==> src/rtl/bcd_time_counter_if.sv <==
// Control and display bus of the clock time-keeping core.
// Signals:
//   en, set_mode, inc_min, inc_hour   : controls into the time counter
//   min_lo, min_hi, hour_lo, hour_hi  : BCD digits HH:MM toward the digit mux
//   sec_tick, colon                   : 1 Hz tick pulse and colon segment enable
// master drives the controls and reads the display; slave is the counter itself.
interface bcd_time_counter_if;
  logic       en;
  logic       set_mode;
  logic       inc_min;
  logic       inc_hour;
  logic [3:0] min_lo;
  logic [3:0] min_hi;
  logic [3:0] hour_lo;
  logic [3:0] hour_hi;
  logic       sec_tick;
  logic       colon;

  modport master (
    output en, set_mode, inc_min, inc_hour,
    input  min_lo, min_hi, hour_lo, hour_hi, sec_tick, colon
  );

  modport slave (
    input  en, set_mode, inc_min, inc_hour,
    output min_lo, min_hi, hour_lo, hour_hi, sec_tick, colon
  );
endinterface

==> src/rtl/bcd_time_counter.sv <==
// Time-keeping core: 1 Hz prescaler, cascaded BCD seconds/minutes/hours,
// manual set mode and colon blink.
// Ports:
//   clk  : system clock, CLK_HZ cycles per second
//   rst  : synchronous active-high reset (time 00:00:00, colon on)
//   bus  : slave side of bcd_time_counter_if (controls in, digits/tick/colon out)
module bcd_time_counter #(
  parameter int unsigned CLK_HZ = 50000000
) (
  input  logic                clk,
  input  logic                rst,
  bcd_time_counter_if.slave   bus
);

  localparam int unsigned PW   = $clog2(CLK_HZ);
  localparam logic [PW-1:0] TERM = PW'(CLK_HZ - 1);
  localparam logic [PW-1:0] HALF = PW'(CLK_HZ / 2);

  logic [PW-1:0] presc, presc_n;
  logic [3:0]    sec_lo, sec_lo_n, sec_hi, sec_hi_n;
  logic [3:0]    min_lo, min_lo_n, min_hi, min_hi_n;
  logic [3:0]    hour_lo, hour_lo_n, hour_hi, hour_hi_n;
  logic          sec_tick, sec_tick_n;
  logic          colon, colon_n;

  logic tick_c, sec_carry_c, min_carry_c, min_step_c, hour_step_c;

  // Carry chain; in set mode the minute/hour steps come from the pulses instead
  always_comb begin
    tick_c      = bus.en && !bus.set_mode && (presc == TERM);
    sec_carry_c = tick_c && (sec_lo == 4'd9) && (sec_hi == 4'd5);
    min_carry_c = sec_carry_c && (min_lo == 4'd9) && (min_hi == 4'd5);
    min_step_c  = bus.set_mode ? bus.inc_min  : sec_carry_c;
    hour_step_c = bus.set_mode ? bus.inc_hour : min_carry_c;
  end

  // Next-state values for prescaler, digits, tick and colon
  always_comb begin
    presc_n    = presc;
    sec_lo_n   = sec_lo;
    sec_hi_n   = sec_hi;
    min_lo_n   = min_lo;
    min_hi_n   = min_hi;
    hour_lo_n  = hour_lo;
    hour_hi_n  = hour_hi;
    sec_tick_n = 1'b0;
    colon_n    = colon;

    if (bus.set_mode) begin
      presc_n  = '0;
      sec_lo_n = 4'd0;
      sec_hi_n = 4'd0;
      colon_n  = 1'b1;
    end else if (bus.en) begin
      presc_n    = tick_c ? '0 : presc + PW'(1);
      colon_n    = (presc_n < HALF);
      sec_tick_n = tick_c;
      if (tick_c) begin
        if (sec_lo == 4'd9) begin
          sec_lo_n = 4'd0;
          sec_hi_n = (sec_hi == 4'd5) ? 4'd0 : sec_hi + 4'd1;
        end else begin
          sec_lo_n = sec_lo + 4'd1;
        end
      end
    end

    // Minutes wrap 59 -> 00; the hour carry is handled separately
    if (min_step_c) begin
      if (min_lo == 4'd9) begin
        min_lo_n = 4'd0;
        min_hi_n = (min_hi == 4'd5) ? 4'd0 : min_hi + 4'd1;
      end else begin
        min_lo_n = min_lo + 4'd1;
      end
    end

    // Hours: 23 -> 00, otherwise units wrap 9 -> 0 into tens
    if (hour_step_c) begin
      if ((hour_hi == 4'd2) && (hour_lo == 4'd3)) begin
        hour_lo_n = 4'd0;
        hour_hi_n = 4'd0;
      end else if (hour_lo == 4'd9) begin
        hour_lo_n = 4'd0;
        hour_hi_n = hour_hi + 4'd1;
      end else begin
        hour_lo_n = hour_lo + 4'd1;
      end
    end
  end

  always_ff @(posedge clk) begin
    if (rst) begin
      presc    <= '0;
      sec_lo   <= 4'd0;
      sec_hi   <= 4'd0;
      min_lo   <= 4'd0;
      min_hi   <= 4'd0;
      hour_lo  <= 4'd0;
      hour_hi  <= 4'd0;
      sec_tick <= 1'b0;
      colon    <= 1'b1;
    end else begin
      presc    <= presc_n;
      sec_lo   <= sec_lo_n;
      sec_hi   <= sec_hi_n;
      min_lo   <= min_lo_n;
      min_hi   <= min_hi_n;
      hour_lo  <= hour_lo_n;
      hour_hi  <= hour_hi_n;
      sec_tick <= sec_tick_n;
      colon    <= colon_n;
    end
  end

  assign bus.min_lo   = min_lo;
  assign bus.min_hi   = min_hi;
  assign bus.hour_lo  = hour_lo;
  assign bus.hour_hi  = hour_hi;
  assign bus.sec_tick = sec_tick;
  assign bus.colon    = colon;

endmodule

==> src/flat_wrapper.sv <==
// flat-port wrapper written by rule: the top's interface ports become plain ports
module bcd_time_counter_flat 
#(
  parameter int unsigned CLK_HZ = 50000000
)
  (clk, rst, bus_en, bus_set_mode, bus_inc_min, bus_inc_hour, bus_min_lo, bus_min_hi, bus_hour_lo, bus_hour_hi, bus_sec_tick, bus_colon);
  bcd_time_counter_if bus_i ();
  input  logic clk;
  input  logic rst;
  input wire logic [$bits(bus_i.en)-1:0] bus_en;
  input wire logic [$bits(bus_i.set_mode)-1:0] bus_set_mode;
  input wire logic [$bits(bus_i.inc_min)-1:0] bus_inc_min;
  input wire logic [$bits(bus_i.inc_hour)-1:0] bus_inc_hour;
  output wire logic [$bits(bus_i.min_lo)-1:0] bus_min_lo;
  output wire logic [$bits(bus_i.min_hi)-1:0] bus_min_hi;
  output wire logic [$bits(bus_i.hour_lo)-1:0] bus_hour_lo;
  output wire logic [$bits(bus_i.hour_hi)-1:0] bus_hour_hi;
  output wire logic [$bits(bus_i.sec_tick)-1:0] bus_sec_tick;
  output wire logic [$bits(bus_i.colon)-1:0] bus_colon;
  assign bus_i.en = bus_en;
  assign bus_i.set_mode = bus_set_mode;
  assign bus_i.inc_min = bus_inc_min;
  assign bus_i.inc_hour = bus_inc_hour;
  assign bus_min_lo = bus_i.min_lo;
  assign bus_min_hi = bus_i.min_hi;
  assign bus_hour_lo = bus_i.hour_lo;
  assign bus_hour_hi = bus_i.hour_hi;
  assign bus_sec_tick = bus_i.sec_tick;
  assign bus_colon = bus_i.colon;
  bcd_time_counter #(.CLK_HZ(CLK_HZ)) u_core (.clk(clk), .rst(rst), .bus(bus_i));
endmodule
==> config.mk <==
export PLATFORM = asap7
export DESIGN_NAME = bcd_time_counter_flat
export DESIGN_NICKNAME = d
export VERILOG_FILES = /design/src/rtl/bcd_time_counter_if.sv /design/src/rtl/bcd_time_counter.sv /design/src/flat_wrapper.sv
export SDC_FILE = /design/constraint.sdc
export NUM_CORES = 1
export LEC_CHECK = 0
export BUFFER_PORTS_ARGS = -buffer_cell BUFx4_ASAP7_75t_R
export CORE_ASPECT_RATIO = 0.8
export CORE_UTILIZATION = 35
export CORNER = WC
export CTS_BUF_LIST = BUFx8_ASAP7_75t_R BUFx16f_ASAP7_75t_R
export CTS_CLUSTER_DIAMETER = 5
export DETAILED_ROUTE_END_ITERATION = 7
export PLACE_DENSITY = 0.59
export SYNTH_ARGS = -nofsm -noshare
export SYNTH_HDL_FRONTEND = slang
export SYNTH_SLANG_ARGS = --single-unit
export TNS_END_PERCENT = 20
==> constraint.sdc <==
# times in ps, capacitances in fF
create_clock -name clk -period 510 [get_ports clk]
set_input_delay 25.5 -clock clk [delete_from_list [all_inputs] [get_ports clk]]
set_output_delay 25.5 -clock clk [all_outputs]
set_load 2 [all_outputs]
==> results of run 1 <==
-- path summary, 6_finish.rpt --
path                           end
min reg2reg   u_core.bus.min_lo[2]
max reg2reg       u_core.bus.colon
min          u_core.bus.hour_hi[1]
max               u_core.bus.colon
-- cell families after synthesis --
| family | Yosys count | synth area share (%) |
|---|---|---|
| XOR/XNOR | 14 | 5.186 |
| flip-flops | 52 | 34.79 |
| AND/OR/NAND/NOR | 170 | 37.10 |
| AO/OA/AOI/OAI | 60 | 15.59 |
| buffers and inverters | 53 | 7.327 |
-- cells in the mapped netlist, types with 2 or more instances --
cell type,count,share of area [%]
OA31x2,2,1.0
XNOR2x2,8,2.9
AOI21x1,6,1.6
AND3x1,26,5.2
NAND3x1,3,1.1
AND4x1,9,2.1
NAND2x1,20,4.0
AO21x1,12,2.4
BUFx2,16,2.7
DFFHQNx1,52,35
OA211x2,3,0.80
OR4x1,18,4.2
OR3x1,30,6.0
XOR2x2,5,1.8
NOR2x1,20,4.0
AND2x2,14,2.8
AOI211x1,3,1.2
BUFx6f,4,1.3
OAI21x1,9,2.4
OA21x2,22,5.2
OR2x2,14,2.8
INVx1,33,3.3
OR5x1,6,1.6
NOR3x1,4,1.5
OR4x2,4,1.1
-- repair_timing --
item / CTS / global route
setup buffers: 0 / 2
endpoints found under the hold margin: 2 / 0
setup endpoints to repair: 1 / 5
pin swaps: 1 / 6
hold buffers: 2 / 0
gates resized for setup: 1 / 1
-- metal layers --
layer,vias up,GRT usage (%)
M2,1766,14.97
M7,-,0
M5,0,1.551
M3,133,10.19
M1,1339,-
M6,0,0
M4,26,1.429
-- state kept, by name, summed over array words and instances, names as in the netlist --
register	count
u_core.bus.hour_hi	4
u_core.presc	26
u_core.bus.hour_lo	4
u_core.sec_hi	4
u_core.sec_lo	4
u_core.bus.min_lo	4
u_core.bus.min_hi	4
u_core.bus.sec_tick	1
u_core.bus.colon	1
-- area by class of cell --
| class | instances | area (um2) |
|---|---|---|
| fill | 621 | 68.70 |
| sequential | 52 | 15.16 |
| multi-input combinational | 244 | 25.22 |
| inverter | 33 | 1.443 |
| clock buffer | 6 | 1.196 |
| tap | 72 | 2.100 |
| timing repair buffer | 78 | 6.707 |
| clock inverter | 2 | 0.1895 |
-- stage by stage --
step	instance area, um2	setup slack, ps
5_1_grt	52.02	-10.64
2_1_floorplan	43.59	-29.65
3_3_place_gp	50.27	4.630
3_5_place_dp	50.27	-1.794
6_report	52.02	-0.9213
4_1_cts	51.82	7.409
-- layout by cell type, fill, tap and decap left out, types with 2 or more instances in the layout --
cell type	instances
AND2x2	14
AND3x1	26
AND4x1	9
AO21x1	12
AOI211x1	3
AOI21x1	6
BUFx2	47
BUFx3	4
BUFx4	23
BUFx6f	4
BUFx8	5
DFFHQNx1	52
INVx1	33
NAND2x1	20
NAND3x1	3
NOR2x1	20
NOR3x1	4
OA211x2	3
OA21x2	22
OA31x2	2
OAI21x1	9
OR2x2	14
OR3x1	30
OR4x1	18
OR4x2	4
OR5x1	6
XNOR2x2	8
XOR2x2	5
-- tightest hold or removal path: stages --
cell	delay [ps]
BUFx2	19
BUFx4	35
NOR2x1	17
-- power by group --
group | total (mW) | internal, mW | switching [mW]
combinational | 0.0119 | 0.00504 | 0.00625
sequential | 0.0966 | 0.0958 | 0.000736
clock | 0.0724 | 0.0384 | 0.0339
total | 0.181 | 0.139 | 0.0409
==> flow_metrics.tcl, run 1 <==
set metrics [dict create \
    status "complete, but fails checks" \
    violations "negative setup slack" \
    clockBufferDepth 2 \
    total_power_mw 0.1809 \
    finalWirelength_um 827 \
    syn-cell-area_um2 43.58 \
    crit_slowest_cell "DFFHQNx1" \
    final_net_count 420 \
    fin_crit_ps 510.9 \
    cts-buffers-inserted 5 \
    hold_depth 3 \
    synthFlopType "DFFHQNx1" \
    routed.top_layer "M5" \
    tns_ps -0.9213 \
    m4WireLength_um 52 \
    min_from "rst" \
    grt_pass1_vias 3012 \
    max_stage_delay_ps 84 \
    fp.dieH_um 11.98 \
    wl_per_cell_um 1.698 \
    rsz0062_at_grt "true" \
    ant_nets 0 \
    synth-async-reset-ratio_pct 0 \
    critical_path_class "flop to flop" \
    row_count 36 \
    dr_wl_m3_um 369 \
    cp_max_fo 8 \
    powerDensity_nw_per_um2 3478 \
    start_util_pct 36.10 \
    clock_skew_ps 4.457 \
    crit_path_end_kind "flop" \
    grt_max_degree 18 \
    syn_to_final_growth_pct 19.37 \
    final_util_pct 43.09 \
    drt-initial-drc-count 83 \
    place_hpwl_um 639.4 \
    vias 3264 \
    cts_tree "built" \
    syn-num-nets 355 \
    path_common_cell "OR4x1" \
    hp-class "input port to flop" \
    reg2reg_setup_slack_ps -0.9 \
    cp.depth 8 \
    drc_errors 0 \
    die_width_um 14.48 \
    drive_gt1_share_pct 38.80 \
    worstMarginPinSlew_ps 176.6 \
    cts.htree.levels 2 \
    setup_viol 1 \
    final-max-slew-violation-count 0 \
    crit_start "u_core.presc[0]" \
    seq_area_frac_synth_pct 34.79 \
    portBuffers 23 \
    synth_cell_types 31 \
    startpoint_type "flop" \
    cp.required_ps 564 \
    overflow 0 \
    grt_first_pass_wirelength_um 1337 \
    clock-sinks 52 \
    gp_congestion 0.5693 \
    hold_slack_ps 2.594 \
    crit_buf_inv 1 \
    ios 24 \
    r2r-start "u_core.presc[0]" \
    finalWorstSetupSlack_ps -0.9213 \
    max_slew_margin_pct 44.81 \
    wl_m2_um 385 \
    finalCritPeriodShare_pct 100.2 \
    yosys_warnings 1 \
    core_um2 120.7 \
    synth_cells 349 \
    dr.pass1.iters 4 \
    place_inst 475 \
    power_leakage_nw 735.5 \
    synth_area_per_cell_um2 0.1249 \
    irDropWorstVdd_mv 1.303 \
    final-hold-violation-count 0 \
    finalNonFillerCells 487 \
    viasPerCell 6.702 \
    clock.fmax_ghz 1.957 \
    cp.arrival_ps 565 \
    synth-seq-cells 52 \
    grt_usage_pct 5.744 \
    clk_pin_slew_ps 30 \
    path_delay_family "simple AND/OR/NAND/NOR gates" \
    rr_worst_depth 8 \
    clk_latency_ps 72 \
    antenna_cells 0 \
    dieArea_um2 173.4 \
    root_buffer "BUFx8" \
    crit_chain "OR4x1, OR4x1, BUFx6f, OR4x1, NAND3x1, OR5x1, OA21x2, OA21x2" \
    cap_violations 0 \
]
Note: power is estimated with default switching activity, not from simulation.
==> inputs of run 2 (changes only) <==
--- a/config.mk
+++ b/config.mk
@@ -12,7 +12,7 @@
 export CTS_BUF_LIST = BUFx8_ASAP7_75t_R BUFx16f_ASAP7_75t_R
 export CTS_CLUSTER_DIAMETER = 5
 export DETAILED_ROUTE_END_ITERATION = 7
-export PLACE_DENSITY = 0.59
+export PLACE_DENSITY = 0.57
 export SYNTH_ARGS = -nofsm -noshare
 export SYNTH_HDL_FRONTEND = slang
 export SYNTH_SLANG_ARGS = --single-unit
==> constraint.sdc (replaced) <==
# times in ps, capacitances in fF
create_clock -name clk -period 660 [get_ports clk]
set_input_delay 33 -clock clk [delete_from_list [all_inputs] [get_ports clk]]
set_output_delay 33 -clock clk [all_outputs]
set_load 2 [all_outputs]
==> flow_metrics.tcl, run 2 (synthesized netlist as in run 1, its figures left out) <==
set metrics [dict create \
    status "finished, final reports clean" \
    grt_max_degree 17 \
    clk_pin_slew_ps 28 \
    dr.pass1.iters 3 \
    drt-initial-drc-count 61 \
    gp_congestion 0.5469 \
    post-cts-setup-buffers 0 \
    cts_tree "built" \
    whs_endpoint "u_core.bus.hour_lo[2]" \
    die_width_um 14.48 \
    place_hpwl_um 567.3 \
    dieArea_um2 173.4 \
    worstMarginPinSlew_ps 174.5 \
    largest_register "u_core.presc" \
    overflow 0 \
    pwr-share-comb_pct 6.0 \
    fp.dieH_um 11.98 \
    wl_per_cell_um 1.744 \
    irDropWorstVdd_mv 1.168 \
    crit_path_end_kind "flop" \
    powerDensity_nw_per_um2 2854 \
    hold_slack_ps 10.07 \
    drive_gt1_share_pct 30.60 \
    start_util_pct 36.10 \
    p_seq_share_pct 54.6 \
    clock-sinks 52 \
    grt_usage_pct 5.379 \
    hp-class "input port to flop" \
    ios 24 \
    r2r-start "u_core.presc[2]" \
    cts.htree.levels 2 \
    design_area_um2 48.04 \
    finalCritPeriodShare_pct 89.85 \
    cp.arrival_ps 662 \
    fin_crit_ps 593.0 \
    tns_ps 0 \
    crit_chain "OR4x1, OR4x1, OR5x1, NOR2x1, NOR3x1, OR4x1, OA21x2" \
    clk_latency_ps 71 \
    layout_common_cells "52 x DFFHQNx1, 33 x INVx1, 30 x OR3x1" \
    place_inst 429 \
    dpl-instance-area_um2 46.64 \
    crit_buf_inv 0 \
    vias 2988 \
    reg2reg_setup_slack_ps 67 \
    largest_reg_flops 26 \
    path_delay_family "simple AND/OR/NAND/NOR gates" \
    swShare_pct 21.95 \
    startpoint_type "flop" \
    crit_slowest_cell "OR5x1" \
    cp.required_ps 729 \
    critical_path_class "flop to flop" \
    switching_power_mw 0.03010 \
    drc_errors 0 \
    clock_skew_ps 3.814 \
    power_leakage_nw 645.2 \
    hold_depth 3 \
    grt_pass1_vias 2672 \
    final_common_cell "DFFHQNx1" \
    antenna_cells 0 \
    clock.fmax_ghz 1.686 \
    worstReg2RegEnd "u_core.bus.colon" \
    max_stage_delay_ps 125 \
    finalWirelength_um 764 \
    p_int_mw 0.1064 \
    viasPerCell 6.822 \
    max_slew_margin_pct 45.48 \
    root_buffer "BUFx8" \
    cap_violations 0 \
    cts-resized-gates 0 \
    row_count 36 \
    nFillCells 611 \
    power_frac_clock_pct 39.4 \
    total_power_mw 0.1371 \
    syn_to_final_growth_pct 10.24 \
    core_um2 120.7 \
    cts-buffers-inserted 5 \
    min_from "rst" \
    portBuffers 23 \
    path_common_cell "OR4x1" \
    clockBufferDepth 2 \
    grt_first_pass_wirelength_um 1235 \
    final-max-slew-violation-count 0 \
    cp_max_fo 9 \
    rr_worst_depth 7 \
    setup_viol 0 \
    final_net_count 371 \
    rsz0062_at_grt "false" \
    final-hold-violation-count 0 \
    finalNonFillerCells 438 \
    ant_nets 0 \
]
run 2: cell count changes in the layout (fill, tap and decap cells not counted), sizes merged:
cell	delta
BUF	-49
run 2: worst register-to-register path, stage delays in order, from the launching register on:
cell	delay, ps
DFFHQNx1	96
OR4x1	88
OR4x1	106
OR5x1	126
NOR2x1	46
NOR3x1	30
OR4x1	59
OA21x2	38
run 2: worst max-delay path by stage:
stage                        to  slack (ps)  depth (start not counted)             start
6_report       u_core.bus.colon          67                          7   u_core.presc[2]
5_1_grt        u_core.bus.colon          49                          7   u_core.presc[2]
4_1_cts        u_core.bus.colon          71                          7   u_core.presc[2]
3_5_place_dp   u_core.bus.colon          74                          7   u_core.presc[2]
3_3_place_gp   u_core.bus.colon          81                          7   u_core.presc[2]
2_1_floorplan  u_core.sec_hi[3]         113                          9  u_core.presc[15]
run 2: metrics by stage:
step	worst slack (ps)	util, %
6_report	66.96	39.79
5_1_grt	49.06	39.79
4_1_cts	70.87	39.79
3_5_place_dp	74.36	38.64
3_3_place_gp	80.81	38.64
2_1_floorplan	112.6	-
run 2: layout make-up:
cell class / count / area, um2 / area share [%]
clock buffers: 6 / 1.196 / 2.489
clock inverters: 2 / 0.1312 / 0.2731
inverters: 33 / 1.443 / 3.005
multi-input cells: 244 / 25.22 / 52.50
flip-flops and latches: 52 / 15.16 / 31.56
well taps: 72 / 2.100 / 4.370
repair buffers: 29 / 2.785 / 5.797
run 2: repair_timing:
item | in CTS | in global routing
endpoints found under the setup margin | 0 | 0
hold buffers | 1 | 0
endpoints found under the hold margin | 2 | 0
run 2: per-layer routing:
metal	vias up	track usage, %	share of wire, %	wire length (um)
M4	27	1.588	6.0	46
M5	0	1.857	3.0	23
M1	1242	-	-	-
M2	1609	13.90	47	358
M3	110	9.160	44	336
M6	0	0	0	0
M7	-	0	0	0
run 2: power by group through the flow:
stage	Clock, mW	Combinational, mW	Sequential [mW]
5_1_grt	0.0571	0.00865	0.0749
6_report	0.0540	0.00819	0.0749
2_1_floorplan	0	0.00612	0.0774
4_1_cts	0.0553	0.00828	0.0749
3_3_place_gp	0	0.00817	0.0776
3_5_place_dp	0	0.00817	0.0776
==> inputs of run 3 (changes only) <==
==> constraint.sdc (replaced) <==
# times in ps, capacitances in fF
create_clock -name clk -period 660 [get_ports clk]
set_input_delay 165 -clock clk [delete_from_list [all_inputs] [get_ports clk]]
set_output_delay 165 -clock clk [all_outputs]
set_load 2 [all_outputs]
==> flow_metrics.tcl, run 3 (synthesized netlist as in run 1, its figures left out) <==
set metrics [dict create \
    status "finished, final reports clean" \
    clock_skew_ps 4.253 \
    gp_congestion 0.5538 \
    overflow 0 \
    grt_usage_pct 5.705 \
    cap_violations 0 \
    core_um2 120.7 \
    holdBufCountCts 0 \
    antenna_cells 0 \
    layout_common_cells "52 x DFFHQNx1, 34 x INVx1, 30 x OR3x1" \
    wl_per_cell_um 1.817 \
    root_buffer "BUFx8" \
    cp.arrival_ps 632 \
    crit_path_end_kind "flop" \
    row_count 36 \
    wl_m2_um 368 \
    drive_gt1_share_pct 31.08 \
    powerDensity_nw_per_um2 2693 \
    viasPerCell 7.027 \
    clk_pin_slew_ps 28 \
    final_common_cell "DFFHQNx1" \
    drc_errors 0 \
    final-hold-violation-count 0 \
    irDropWorstVdd_mv 0.9081 \
    cts-resized-gates 0 \
    power_leakage_nw 643.5 \
    place_hpwl_um 579.9 \
    rsz0062_at_grt "false" \
    ant_nets 0 \
    syn_to_final_growth_pct 10.27 \
    vias 3106 \
    cts.htree.levels 2 \
    portBuffers 23 \
    cp.required_ps 714 \
    cts-buffers-inserted 5 \
    post-cts-setup-buffers 0 \
    worstMarginPinSlew_ps 162.1 \
    startpoint_type "flop" \
    finalCritPeriodShare_pct 87.62 \
    largest_reg_flops 26 \
    hp-class "flop to flop" \
    final-max-slew-violation-count 0 \
    dieArea_um2 173.4 \
    fin_crit_ps 578.3 \
    max_slew_margin_pct 49.34 \
    grt_first_pass_wirelength_um 1308 \
    clockBufferDepth 2 \
    dr.pass1.iters 3 \
    clk_latency_ps 71 \
    final_net_count 375 \
    largest_register "u_core.presc" \
    clock.fmax_ghz 1.729 \
    m4WireLength_um 41 \
    dr_wl_m3_um 369 \
    cp_max_fo 9 \
    grt_pass1_vias 2842 \
    fp.dieH_um 11.98 \
    finalWirelength_um 803 \
    ios 24 \
    tns_ps 0 \
    setup_viol 0 \
    drt-initial-drc-count 67 \
    start_util_pct 36.10 \
    critical_path_class "flop to flop" \
    die_width_um 14.48 \
    grt_max_degree 29 \
    cts_tree "built" \
    finalWorstSetupSlack_ps 81.69 \
    pre_cts_slack_ps 66.04 \
    clock-sinks 52 \
]
==> run 3: cell types whose count changed in the layout (fill, tap and decap cells not counted), sizes merged <==
cell / before / now
BUF: 35 / 38
INV: 35 / 36
==> run 3: critical path: stages (launching register included) <==
cell      delay (ps)
DFFHQNx1         110
OR4x1             86
OR4x1             64
OR4x2             90
OA31x2            64
OR4x1             70
XNOR2x2           46
AND2x2            27
==> run 3: layout make-up <==
class	instances	area, um2
multi-input cells	244	25.22
repair buffers	33	3.076
clock inverters	3	0.1750
clock buffers	5	0.8748
inverters	33	1.443
well taps	72	2.100
flip-flops and latches	52	15.16
fillers	596	72.67
==> run 3: where the power goes <==
| group | total, mW | switching, mW | internal, mW |
|---|---|---|---|
| combinational | 0.00837 | 0.00451 | 0.00337 |
| clock | 0.0461 | 0.0248 | 0.0213 |
| sequential | 0.0749 | 0.000696 | 0.0741 |
| total | 0.129 | 0.0300 | 0.0988 |
==> run 3: metal layers <==
metal  part of all wire [%]  global-route usage (%)
M7                        0                       0
M6                        0                       0
M5                      2.9                   1.693
M4                      5.1                   1.656
M3                       46                   10.48
M2                       46                   14.09
==> run 3: path summary, 6_finish.rpt <==
path                                       start                     to  slack (ps)  depth (start not counted)
worst max-delay path            u_core.presc[20]  u_core.bus.hour_hi[3]          82                          7
worst min-delay path             u_core.presc[5]        u_core.presc[5]         100                          2
worst max register to register  u_core.presc[20]  u_core.bus.hour_hi[3]          82                          7
worst min register to register   u_core.presc[5]        u_core.presc[5]         100                          2
==> run 3: stage by stage <==
stage               instance area (um2)  utilization, %  total power [mW]  std cells  hold WS (ps)
finish                            48.06           39.81            0.1294        442         100.2
detailed placement                47.01           38.94           0.08607        434         99.31
CTS                               48.06           39.81            0.1302        442         100.3
global route                      48.06           39.81            0.1331        442         103.2
global placement                  47.01           38.94           0.08602        434         99.19
floorplan                         43.58               -           0.08356        349         94.62
